File: src/rtl/wb_pkg.sv
// Shared types and constants for the Wishbone initiator slice.
// Latency: n/a (types, constants and a width helper only).
// Backpressure: n/a.
package wb_pkg;

  typedef enum logic [1:0] {
    IDLE = 2'd0,
    BUS  = 2'd1,
    RESP = 2'd2
  } wb_state_e;

  localparam int WB_ADR_W = 32;
  localparam int WB_DAT_W = 32;

  // Byte-select width for a given data width.
  function automatic int wb_sel_w(input int dat_w);
    return dat_w / 8;
  endfunction

endpackage

File: src/rtl/wb_timeout_counter.sv
// Counts Wishbone wait cycles and flags the last permitted one.
// Latency: expire is combinational from the current count and enable.
// Backpressure: none; it stops counting at expiry so it never wraps.
module wb_timeout_counter #(
  parameter int TIMEOUT = 16
) (
  input  logic clk,
  input  logic rst_n,
  input  logic clear,
  input  logic enable,
  output logic expire
);

  localparam int CNT_W = (TIMEOUT > 1) ? $clog2(TIMEOUT) : 1;

  logic [CNT_W-1:0] count;

  assign expire = enable && (count == CNT_W'(TIMEOUT - 1));

  // Count ack-less bus cycles; hold at the last value once expiry fires.
  always_ff @(posedge clk) begin
    if (!rst_n) begin
      count <= '0;
    end else if (clear) begin
      count <= '0;
    end else if (enable && !expire) begin
      count <= count + CNT_W'(1);
    end
  end

endmodule

File: src/rtl/wb_initiator.sv
// Wishbone classic initiator: one bus cycle per command, result on a response port.
// Latency: cyc/stb from the edge after command accept until ack (or TIMEOUT cycles).
// Backpressure: cmd_ready_o only in IDLE; response held until rsp_ready_i.
module wb_initiator
  import wb_pkg::*;
#(
  parameter int ADR_W   = WB_ADR_W,
  parameter int DAT_W   = WB_DAT_W,
  parameter int TIMEOUT = 16
) (
  input  logic                        wb_clk_i,
  input  logic                        wb_rst_ni,
  input  logic                        cmd_valid_i,
  output logic                        cmd_ready_o,
  input  logic                        cmd_we_i,
  input  logic [ADR_W-1:0]            cmd_adr_i,
  input  logic [DAT_W-1:0]            cmd_dat_i,
  input  logic [wb_sel_w(DAT_W)-1:0]  cmd_sel_i,
  output logic                        rsp_valid_o,
  input  logic                        rsp_ready_i,
  output logic [DAT_W-1:0]            rsp_dat_o,
  output logic                        rsp_err_o,
  output logic                        wbm_cyc_o,
  output logic                        wbm_stb_o,
  output logic                        wbm_we_o,
  output logic [ADR_W-1:0]            wbm_adr_o,
  output logic [DAT_W-1:0]            wbm_dat_o,
  output logic [wb_sel_w(DAT_W)-1:0]  wbm_sel_o,
  input  logic                        wbm_ack_i,
  input  logic [DAT_W-1:0]            wbm_dat_i
);

  localparam int SEL_W = wb_sel_w(DAT_W);

  wb_state_e state_q, state_d;

  logic             cyc_d;
  logic             we_d;
  logic [ADR_W-1:0] adr_d;
  logic [DAT_W-1:0] dat_d;
  logic [SEL_W-1:0] sel_d;
  logic             rsp_valid_d;
  logic [DAT_W-1:0] rsp_dat_d;
  logic             rsp_err_d;
  logic             cnt_clear;
  logic             cnt_en;
  logic             expire;

  assign cmd_ready_o = (state_q == IDLE);

  wb_timeout_counter #(
    .TIMEOUT (TIMEOUT)
  ) u_timeout (
    .clk    (wb_clk_i),
    .rst_n  (wb_rst_ni),
    .clear  (cnt_clear),
    .enable (cnt_en),
    .expire (expire)
  );

  // Next-state and next-output decode; every register holds unless a rule moves it.
  always_comb begin
    state_d     = state_q;
    cyc_d       = wbm_cyc_o;
    we_d        = wbm_we_o;
    adr_d       = wbm_adr_o;
    dat_d       = wbm_dat_o;
    sel_d       = wbm_sel_o;
    rsp_valid_d = rsp_valid_o;
    rsp_dat_d   = rsp_dat_o;
    rsp_err_d   = rsp_err_o;
    cnt_clear   = 1'b0;
    cnt_en      = 1'b0;

    case (state_q)
      IDLE: begin
        if (cmd_valid_i) begin
          we_d      = cmd_we_i;
          adr_d     = cmd_adr_i;
          dat_d     = cmd_dat_i;
          sel_d     = cmd_sel_i;
          cyc_d     = 1'b1;
          cnt_clear = 1'b1;
          state_d   = BUS;
        end
      end

      BUS: begin
        // Ack takes priority over a simultaneous timeout expiry.
        if (wbm_ack_i) begin
          cyc_d       = 1'b0;
          rsp_dat_d   = wbm_we_o ? '0 : wbm_dat_i;
          rsp_err_d   = 1'b0;
          rsp_valid_d = 1'b1;
          state_d     = RESP;
        end else begin
          cnt_en = 1'b1;
          if (expire) begin
            cyc_d       = 1'b0;
            rsp_dat_d   = '0;
            rsp_err_d   = 1'b1;
            rsp_valid_d = 1'b1;
            state_d     = RESP;
          end
        end
      end

      RESP: begin
        if (rsp_ready_i) begin
          rsp_valid_d = 1'b0;
          state_d     = IDLE;
        end
      end

      default: begin
        state_d = IDLE;
      end
    endcase
  end

  // State and registered outputs; a reset mid-cycle drops cyc/stb and any pending response.
  always_ff @(posedge wb_clk_i) begin
    if (!wb_rst_ni) begin
      state_q     <= IDLE;
      wbm_cyc_o   <= 1'b0;
      wbm_stb_o   <= 1'b0;
      wbm_we_o    <= 1'b0;
      wbm_adr_o   <= '0;
      wbm_dat_o   <= '0;
      wbm_sel_o   <= '0;
      rsp_valid_o <= 1'b0;
      rsp_dat_o   <= '0;
      rsp_err_o   <= 1'b0;
    end else begin
      state_q     <= state_d;
      wbm_cyc_o   <= cyc_d;
      wbm_stb_o   <= cyc_d;
      wbm_we_o    <= we_d;
      wbm_adr_o   <= adr_d;
      wbm_dat_o   <= dat_d;
      wbm_sel_o   <= sel_d;
      rsp_valid_o <= rsp_valid_d;
      rsp_dat_o   <= rsp_dat_d;
      rsp_err_o   <= rsp_err_d;
    end
  end

endmodule
File: config.mk
export PLATFORM = ihp-sg13g2
export DESIGN_NAME = wb_initiator
export DESIGN_NICKNAME = d
export VERILOG_FILES = /design/src/rtl/wb_pkg.sv /design/src/rtl/wb_timeout_counter.sv /design/src/rtl/wb_initiator.sv
export SDC_FILE = /design/constraint.sdc
export NUM_CORES = 1
export LEC_CHECK = 0
export ABC_AREA = 1
export BUFFER_PORTS_ARGS = -buffer_cell sg13g2_buf_2
export CORE_AREA = 30 30 153 186
export CTS_BUF_LIST = sg13g2_buf_4 sg13g2_buf_8
export DETAILED_ROUTE_END_ITERATION = 6
export DIE_AREA = 0 0 183 216
export PLACE_DENSITY = 0.92
export SLEW_MARGIN = 5
export SYNTH_ARGS = -nofsm -noshare
export SYNTH_HDL_FRONTEND = slang
export SYNTH_SLANG_ARGS = --single-unit
export TNS_END_PERCENT = 10
File: constraint.sdc
create_clock -name wb_clk_i -period 1.2 [get_ports wb_clk_i]
set_clock_uncertainty 0.2 [all_clocks]
set_input_delay 0.18 -clock wb_clk_i [delete_from_list [all_inputs] [get_ports wb_clk_i]]
set_output_delay 0.18 -clock wb_clk_i [all_outputs]
set_load 0.03 [all_outputs]
==> flow_summary.toml, run 1 <==
[status]
status = "complete, but fails checks"
violations = "max-fanout violations"

[global_route]
grt_max_degree = 17
grt_use_metal2 = 0.270
busiest_layer = "Metal2"
grt_pass1_vias = 5471
grt_pass1_wl_mm = 44.6
use_metal3 = 0.145
gr-usage-all-layers = 0.102
globalRoutemetal4Util = 0.00539
overflow = 0
antenna_found_initial = 0

[power_and_ir_drop]
p_leak_nw = 421
cellPowerDensity_nw_per_um2 = 593
vdd_drop_max_mv = 8.49
power_w = 0.00869

[cells_and_area]
most-common-layout-cells = "buf_2, tiehi, dfrbpq_1"
final_cell_area_um2 = 14700
drive_gt1_frac = 0.335
antenna_cells = 0
multiInputGateArea_um2 = 3020
syn2layout_area_growth_pct = 53.2
register_area_um2 = 5390
final_common_cell = "buf_2"
nets = 1121
num-fill-cells = 682

[worst_hold_path]
hp-class = "in2reg"

[synthesis]
postSynthAreaPerCell_um2 = 17.8
synth_top_area_cell = "dfrbpq_1"
yosys_warnings = 1
synth_top_area_frac = 0.563
yosysSeqAreaShare = 0.563
yosys-top-cells-area = "dfrbpq_1, a21oi_1, o21ai_1, nand2b_2, inv_1"
ys_ff_latch = 110
synth_cell_types = 27
synth_area_um2 = 9570
syn_inst = 536

[clock_network]
htree_levels = 4
cts_root_buf = "buf_8"
clock_sinks = 110
cts_tree = "built"
numCtsBuffers = 17
clkLatencyLatePin_ns = 0.23
ctsLongestPathBuffers = 2
path_clk_slew_ns = 0.03

[place]
placed_cell_area_um2 = 12400
place_congestion = 0.610
hpwl_mm = 20.7
io_buffer_count = 211

[routing]
remaining_drc_errors = 0
vias = 5716
ant_nets = 0
wire_per_inst_um = 31.1
drtPass1Iterations = 5
viasPerCell = 5.63
routed_wl_mm = 31.5
drtIter0Drc = 479

[floorplanning]
start_util = 0.504
n_tap_cell = 0
coreArea_um2 = 19000
die_h_um = 216
std_cell_rows = 41
ios = 212
die_w_um = 183
die_area_um2 = 39500

[worst_setup_path]
critPathArrivalTime_ns = 1.10
crit_path_start_kind = "flip-flop"
worstPathRequired_ns = 1.11
critPathKind = "reg2reg"
critPathCaptureType = "flip-flop"
path_max_fanout = 6

[sta]
drv_slew = 0
hold_viol_final = 0
slew_headroom = 0.902
tns_ns = 0
worst_pin_slew_ns = 0.246
finalCritPeriodShare = 0.992
hold_ws_ns = 0.0126
rsz0062_at_grt = "true"
fmax_ghz = 0.840
drv_fanout = 1
post-route-min-period_ns = 1.19
setup_viol = 0

[run]
max-cap-violations = 0
==> cells in the mapped netlist <==
library cell / number
nand2_1: 12
nor3_1: 1
nand4_1: 34
nand2b_2: 29
nand3_1: 35
nand3b_1: 1
inv_1: 77
inv_16: 1
buf_2: 7
o21ai_1: 71
dlygate4sd1_1: 1
a21oi_1: 76
nor2_1: 2
xor2_1: 1
buf_1: 18
xnor2_1: 1
nor3_2: 1
buf_16: 3
tiehi: 1
nor2b_1: 1
dfrbpq_1: 110
nor2_2: 1
buf_8: 14
nand2_2: 31
nand2b_1: 4
inv_2: 1
buf_4: 2
==> metrics by stage <==
| stage | instances | utilization | setup slack, ns |
|---|---|---|---|
| 2_1_floorplan | 645 | - | 0.101 |
| 3_3_place_gp | 895 | 0.655 | 0.0141 |
| 3_5_place_dp | 896 | 0.655 | -0.0707 |
| 4_1_cts | 1012 | 0.760 | -0.0143 |
| 5_1_grt | 1015 | 0.773 | -0.0330 |
| 6_report | 1015 | 0.773 | 0.0100 |
==> logic make-up after synthesis <==
kind of cell / count (synthesis) / synth area share
other cells: 1 / 0.000759
compound gates: 147 / 0.139
buf+inv: 124 / 0.122
flops: 110 / 0.563
xor+xnor: 2 / 0.00303
simple gates: 152 / 0.172
==> routing by layer <==
layer / wire length, µm / vias to the layer above
Metal5: 35 / -
Metal3: 12600 / 287
Metal1: - / 2722
Metal2: 17200 / 2699
Metal4: 1670 / 8
==> power breakdown <==
group,switching [W],internal [W],total (W)
logic,0.000786,0.000640,0.00143
clock network,0.000901,0.00104,0.00194
registers,0.0000881,0.00524,0.00533
total,0.00178,0.00692,0.00869
==> timing repair <==
action                                  in CTS  in global routing
pin swaps                                    1                 13
endpoints found under the hold margin       96                  0
hold buffers                                96                  0
gates resized for setup                      0                 36
endpoints found under the setup margin      15                 82
setup buffers                                1                  4
==> flip-flops by register name (all words and copies together), names as in the netlist <==
signal / flops
rsp_dat_o: 32
wbm_adr_o: 32
wbm_dat_o: 32
u_timeout.count: 4
wbm_sel_o: 4
state_q: 2
rsp_err_o: 1
rsp_valid_o: 1
wbm_stb_o: 1
wbm_we_o: 1
==> worst max-delay path, stage by stage, from the launching register on <==
cell      delay (ns)
dfrbpq_2        0.19
nor2_2          0.09
nand2_2         0.08
buf_8           0.09
buf_8           0.08
buf_1           0.13
o21ai_1         0.14
a21oi_1         0.06
==> worst paths after layout <==
kind	slack, ns	endpoint	cells past startpoint	start
max reg2reg	0.01	wbm_dat_o[12]$_SDFFE_PN0P_	7	state_q[0]$_SDFFE_PN0P_
min	0.01	rsp_dat_o[16]$_SDFFE_PN0P_	4	wbm_dat_i[16]
max	0.01	wbm_dat_o[12]$_SDFFE_PN0P_	7	state_q[0]$_SDFFE_PN0P_
min reg2reg	0.09	wbm_dat_o[28]$_SDFFE_PN0P_	2	wbm_dat_o[28]$_SDFFE_PN0P_
==> cell type report <==
class                   count  share of cell area
clock buffers              17              0.0274
clock inverters             2            0.000743
inverters                  79              0.0314
multi-input cells         301               0.206
flip-flops and latches    110               0.368
tie cells                 110              0.0545
repair buffers            396               0.312
No activity file was read; power rests on OpenSTA's default activity.
==> run 2, diff against run 1 <==
--- a/config.mk
+++ b/config.mk
@@ -11,8 +11,8 @@
 export CTS_BUF_LIST = sg13g2_buf_4 sg13g2_buf_8
 export DETAILED_ROUTE_END_ITERATION = 6
 export DIE_AREA = 0 0 183 216
-export PLACE_DENSITY = 0.92
-export SLEW_MARGIN = 5
+export PLACE_DENSITY = 0.84
+export SLEW_MARGIN = 20
 export SYNTH_ARGS = -nofsm -noshare
 export SYNTH_HDL_FRONTEND = slang
 export SYNTH_SLANG_ARGS = --single-unit
==> run 2 against run 1 <==
  * The flow finishes with violations (max-fanout violations, negative setup slack)
  * Sequential cell count did not move
  * Utilization increased by 0.48 points
  * Die area stayed put
  * Register-to-register slack worse by 0.02 ns
  * Maximum frequency down 1.8%
  * Clock-buffer cell count is the same
  * Global-route usage shrank 0.23 points
  * Combinational power hardly changed
  * Total power fell by 0.21%
  * Cell count increased by 0.39%
  * Highest routed layer unchanged
==> flow_summary.toml, run 2 (same netlist as run 1, synthesis figures left out) <==
[power_and_ir_drop]
cellPowerDensity_nw_per_um2 = 588
vdd_drop_max_mv = 13.5
p_leak_nw = 420

[global_route]
gr-usage-all-layers = 0.0994
antenna_found_initial = 0
grt_pass1_wl_mm = 43.7
grt_pass1_vias = 5550
grt_max_degree = 17
overflow = 0

[sta]
hold_viol_final = 0
fmax_ghz = 0.825
drv_slew = 0
worst_pin_slew_ns = 0.210
tns_ns = -0.0123
drv_fanout = 1
post-route-min-period_ns = 1.21
rsz0062_at_grt = "true"
slew_headroom = 0.916
setup_viol = 1
finalCritPeriodShare = 1.01
setup_ws_ns = -0.0123

[place]
placed_cell_area_um2 = 12400
hpwl_mm = 20.4
place_inst = 893
place_congestion = 0.603
io_buffer_count = 211
dp_slack_ns = 0.0109

[clock_network]
numCtsBuffers = 17
htree_levels = 4
ctsLongestPathBuffers = 2
cts_tree = "built"
path_clk_slew_ns = 0.03
clock_sinks = 110
cts_root_buf = "buf_8"
clkLatencyLatePin_ns = 0.23

[run]
max-cap-violations = 0

[cells_and_area]
antenna_cells = 0
syn2layout_area_growth_pct = 54.2
drive_gt1_frac = 0.335
most-common-layout-cells = "buf_2, tiehi, dfrbpq_1"
stdcell_count = 1019
reg.largest.list = "rsp_dat_o (32), wbm_adr_o (32), wbm_dat_o (32)"
final_common_cell = "buf_2"
nets = 1125
final_cell_area_um2 = 14700
num-fill-cells = 677

[worst_hold_path]
hold_depth = 4
min_to = "rsp_dat_o[24]$_SDFFE_PN0P_"
hp-class = "in2reg"
min-delay-start = "wbm_dat_i[24]"

[floorplanning]
die_h_um = 216
coreArea_um2 = 19000
die_w_um = 183
die_area_um2 = 39500
std_cell_rows = 41
n_tap_cell = 0
start_util = 0.504
ios = 212

[worst_setup_path]
worstPathRequired_ns = 1.10
critPathCaptureType = "flip-flop"
crit_path_start_kind = "flip-flop"
critPathKind = "reg2reg"
ff2ff_setup_slack_ns = -0.01
r2r_cells = 8
path_max_fanout = 8
critPathArrivalTime_ns = 1.11
worstReg2RegStart = "state_q[0]$_SDFFE_PN0P_"
worst_r2r_endpoint = "wbm_dat_o[14]$_SDFFE_PN0P_"

[status]
status = "complete, but fails checks"
violations = "max-fanout violations, negative setup slack"

[routing]
vias = 5725
ant_nets = 0
drtIter0Drc = 362
routed_wl_mm = 31.4
wl_metal3_mm = 12.9
remaining_drc_errors = 0
wire_per_inst_um = 30.8
dr_wl_metal4_mm = 2.01
viasPerCell = 5.62
drtPass1Iterations = 5
wl_metal2_mm = 16.4
[run 2: cell types whose count changed in the layout (fill, tap and decap cells not counted)]
| cell | delta |
|---|---|
| buf_16 | +1 |
| buf_1 | +2 |
| dfrbpq_1 | -2 |
| buf_4 | -3 |
| buf_8 | +2 |
| a21oi_2 | -2 |
| inv_2 | +1 |
| a21oi_1 | +2 |
| inv_1 | -1 |
| dfrbpq_2 | +2 |
| dlygate4sd3_1 | +2 |
[run 2: worst max-delay path by stage]
| stage | start | slack (ns) | to | cells past startpoint |
|---|---|---|---|---|
| floorplan | state_q[1]$_SDFFE_PN0P_ | 0.10 | wbm_adr_o[0]$_SDFFE_PN0P_ | 6 |
| global placement | state_q[1]$_SDFFE_PN0P_ | 0.05 | wbm_adr_o[6]$_SDFFE_PN0P_ | 6 |
| detailed placement | state_q[1]$_SDFFE_PN0P_ | 0.01 | wbm_adr_o[17]$_SDFFE_PN0P_ | 6 |
| CTS | state_q[1]$_SDFFE_PN0P_ | 0.004 | rsp_dat_o[24]$_SDFFE_PN0P_ | 8 |
| global route | state_q[0]$_SDFFE_PN0P_ | -0.06 | wbm_dat_o[14]$_SDFFE_PN0P_ | 8 |
| finish | state_q[0]$_SDFFE_PN0P_ | -0.01 | wbm_dat_o[14]$_SDFFE_PN0P_ | 8 |
[run 2: area by class of cell]
type | count | area, µm² | share of cell area
Clock buffer | 17 | 401 | 0.0272
Clock inverter | 2 | 10.9 | 0.000738
Timing Repair Buffer | 400 | 4670 | 0.317
Inverter | 79 | 463 | 0.0314
Tie cell | 110 | 798 | 0.0541
Multi-Input combinational cell | 301 | 3010 | 0.204
Sequential cell | 110 | 5390 | 0.366
[run 2: per-stage QoR]
stage	util	hold WS [ns]	total power (W)
5_1_grt	0.778	0.00502	0.00892
4_1_cts	0.762	0.00145	0.00852
2_1_floorplan	-	0.0971	0.00600
6_report	0.778	0.0219	0.00868
3_5_place_dp	0.656	0.0780	0.00645
3_3_place_gp	0.656	0.0744	0.00642
[run 2: worst max-delay path, stage by stage (launching register included)]
cell and delay (ns):
dfrbpq_2 0.20, nor2_2 0.08, nand2_2 0.07, buf_8 0.09, buf_8 0.09, buf_1 0.07
buf_1 0.09, o21ai_1 0.12, a21oi_1 0.08
[run 2: routing by layer]
metal   GRT usage  share of wire  vias to the layer above
Metal2      0.258           0.52                     2701
Metal3      0.146           0.41                      289
Metal4    0.00506          0.064                        8
Metal1          -              -                     2727
Metal5          0         0.0014                        -
[run 2: timing repair]
item,in CTS,in global routing
setup endpoints to repair,3,88
resized for setup,2,35
pin swaps,0,17
setup buffers,0,10
hold buffers,98,0
endpoints found under the hold margin,99,0
[run 2: power breakdown]
part	internal (W)	switching, W
clock network	0.00104	0.000870
logic	0.000645	0.000793
registers	0.00524	0.0000881
total	0.00692	0.00175
==> run 3, diff against run 2 <==
--- a/config.mk
+++ b/config.mk
@@ -11,6 +11,7 @@
 export CTS_BUF_LIST = sg13g2_buf_4 sg13g2_buf_8
 export DETAILED_ROUTE_END_ITERATION = 6
 export DIE_AREA = 0 0 183 216
+export HOLD_SLACK_MARGIN = 0.12
 export PLACE_DENSITY = 0.84
 export SLEW_MARGIN = 20
 export SYNTH_ARGS = -nofsm -noshare
==> constraint.sdc (replaced) <==
create_clock -name wb_clk_i -period 1.3 [get_ports wb_clk_i]
set_clock_uncertainty 0.2 [all_clocks]
set_input_delay 0.195 -clock wb_clk_i [delete_from_list [all_inputs] [get_ports wb_clk_i]]
set_output_delay 0.195 -clock wb_clk_i [all_outputs]
set_load 0.03 [all_outputs]
==> run 3 against run 2 <==
  * Worst hold slack improved by 0.080 ns
  * Utilization increased by 6.1 points
  * First-iteration DRC count up 55%
  * Critical path depth shrank 1
  * Critical path type unchanged
  * Largest cell class is now buffers
  * Clock-buffer cell count unchanged
  * Maximum frequency decreased by 3.0%
  * The flow finishes with violations (max-fanout violations)
==> flow_summary.toml, run 3 (same netlist as run 1, synthesis figures left out) <==
[status]
status = "complete, but fails checks"
violations = "max-fanout violations"

[place]
dp_slack_ns = 0.0672
hpwl_mm = 19.9
place_congestion = 0.609
io_buffer_count = 211
placed_cell_area_um2 = 12400

[worst_setup_path]
critPathCaptureType = "flip-flop"
cpPeakStageDelay_ns = 0.20
crit_path_top_delay_cell = "dfrbpq_1"
path_max_fanout = 8
worstReg2RegStart = "state_q[0]$_SDFFE_PN0P_"
r2r_cells = 7
worstPathRequired_ns = 1.21
path_cells = "nor2_2 -> nand2_2 -> buf_4 -> buf_4 -> buf_1 -> o21ai_1 -> a21oi_1"
cp-endpoint = "wbm_adr_o[28]$_SDFFE_PN0P_"
crit_path_start_kind = "flip-flop"
cp_common_cell = "buf_4"
critPathKind = "reg2reg"
worst_r2r_endpoint = "wbm_adr_o[28]$_SDFFE_PN0P_"
crit_start = "state_q[0]$_SDFFE_PN0P_"
ff2ff_setup_slack_ns = 0.05
critPathArrivalTime_ns = 1.16

[clock_network]
clock_sinks = 110
ctsLongestPathBuffers = 2
clkLatencyLatePin_ns = 0.23
cts_tree = "built"
htree_levels = 4
cts_root_buf = "buf_8"
path_clk_slew_ns = 0.04
numCtsBuffers = 17

[power_and_ir_drop]
cellPowerDensity_nw_per_um2 = 516
p_leak_nw = 380
vdd_drop_max_mv = 9.66

[sta]
hold_viol_final = 0
setup_ws_ns = 0.0506
drv_slew = 0
drv_fanout = 1
slew_headroom = 0.918
finalCritPeriodShare = 0.961
post-route-min-period_ns = 1.25
setup_viol = 0
worst_pin_slew_ns = 0.206
fmax_ghz = 0.800
rsz0062_at_grt = "true"

[global_route]
overflow = 0
gr-usage-all-layers = 0.115
grt_pass1_vias = 6322
antenna_found_initial = 0
grt_pass1_wl_mm = 50.5
grt_max_degree = 17

[cells_and_area]
final_cell_area_um2 = 15900
final_util = 0.839
reg.largest.list = "rsp_dat_o (32), wbm_adr_o (32), wbm_dat_o (32)"
most-common-layout-cells = "buf_2, dlygate4sd3_1, dfrbpq_1, tiehi, inv_1"
antenna_cells = 0
nets = 1209
syn2layout_area_growth_pct = 66.4
drive_gt1_frac = 0.298
final_common_cell = "buf_2"

[floorplanning]
die_area_um2 = 39500
start_util = 0.504
ios = 212
die_h_um = 216
n_tap_cell = 0
coreArea_um2 = 19000
die_w_um = 183
std_cell_rows = 41

[run]
max-cap-violations = 0

[routing]
routed_wl_mm = 35.0
wl_metal3_mm = 14.7
dr_wl_metal4_mm = 2.26
drtIter0Drc = 562
wl_metal2_mm = 18.1
wire_per_inst_um = 31.7
drtPass1Iterations = 4
viasPerCell = 5.64
vias = 6218
remaining_drc_errors = 0
ant_nets = 0

[worst_hold_path]
hp-class = "reg2reg"
-- run 3: cell count changes in the layout (fill, tap and decap cells not counted), sizes merged --
| cell | delta |
|---|---|
| buf | -2 |
| dlygate4sd3 | +86 |
-- run 3: report_power, final --
part | internal, W | switching [W] | total [W]
Sequential | 0.00483 | 0.0000804 | 0.00492
Combinational | 0.000735 | 0.000790 | 0.00153
Clock | 0.000959 | 0.000814 | 0.00177
-- run 3: metal layers --
| layer | share of wire | global-route usage |
|---|---|---|
| Metal4 | 0.065 | 0.0106 |
| Metal2 | 0.52 | 0.294 |
| Metal3 | 0.42 | 0.170 |
| Metal5 | 0.000029 | 0 |
-- run 3: how the worst min path moves through the flow --
stage	start	to	depth (start not counted)
detailed placement	wbm_dat_o[3]$_SDFFE_PN0P_	wbm_dat_o[3]$_SDFFE_PN0P_	2
global route	wbm_adr_o[23]$_SDFFE_PN0P_	wbm_adr_o[23]$_SDFFE_PN0P_	2
CTS	wbm_dat_o[13]$_SDFFE_PN0P_	wbm_dat_o[13]$_SDFFE_PN0P_	2
finish	rsp_dat_o[7]$_SDFFE_PN0P_	rsp_dat_o[7]$_SDFFE_PN0P_	2
global placement	wbm_adr_o[30]$_SDFFE_PN0P_	wbm_adr_o[30]$_SDFFE_PN0P_	2
floorplan	u_timeout.count[3]$_SDFFE_PP0P_	u_timeout.count[3]$_SDFFE_PP0P_	2
-- run 3: layout make-up --
type / instances / area (µm²)
clock inverter: 2 / 10.9
timing repair buffer: 484 / 5850
fill: 544 / 3060
tie: 110 / 798
inverter: 79 / 461
multi-input combinational: 301 / 3000
sequential: 110 / 5390
clock buffer: 17 / 401
-- run 3: metrics by stage --
step	hold WS, ns	TNS (ns)	instances	power [W]
global placement	0.0732	0	897	0.00592
floorplan	0.0971	0	645	0.00553
finish	0.102	0	1103	0.00821
detailed placement	0.0774	0	897	0.00594
CTS	0.0939	0	1100	0.00806
global route	0.130	-0.0337	1103	0.00843
-- run 3: worst max-delay path, delay by kind of cell (launching register included) --
kind            cells  cell delay [ns]
buf+inv             3             0.34
flops               1             0.20
simple gates        2             0.21
compound gates      2             0.20
-- run 3: repair_timing --
item,4_1_cts,5_1_grt
endpoints found under the hold margin,104,0
resized for setup,0,11
hold buffers,184,0
setup endpoints to repair,0,39
setup buffers,0,3
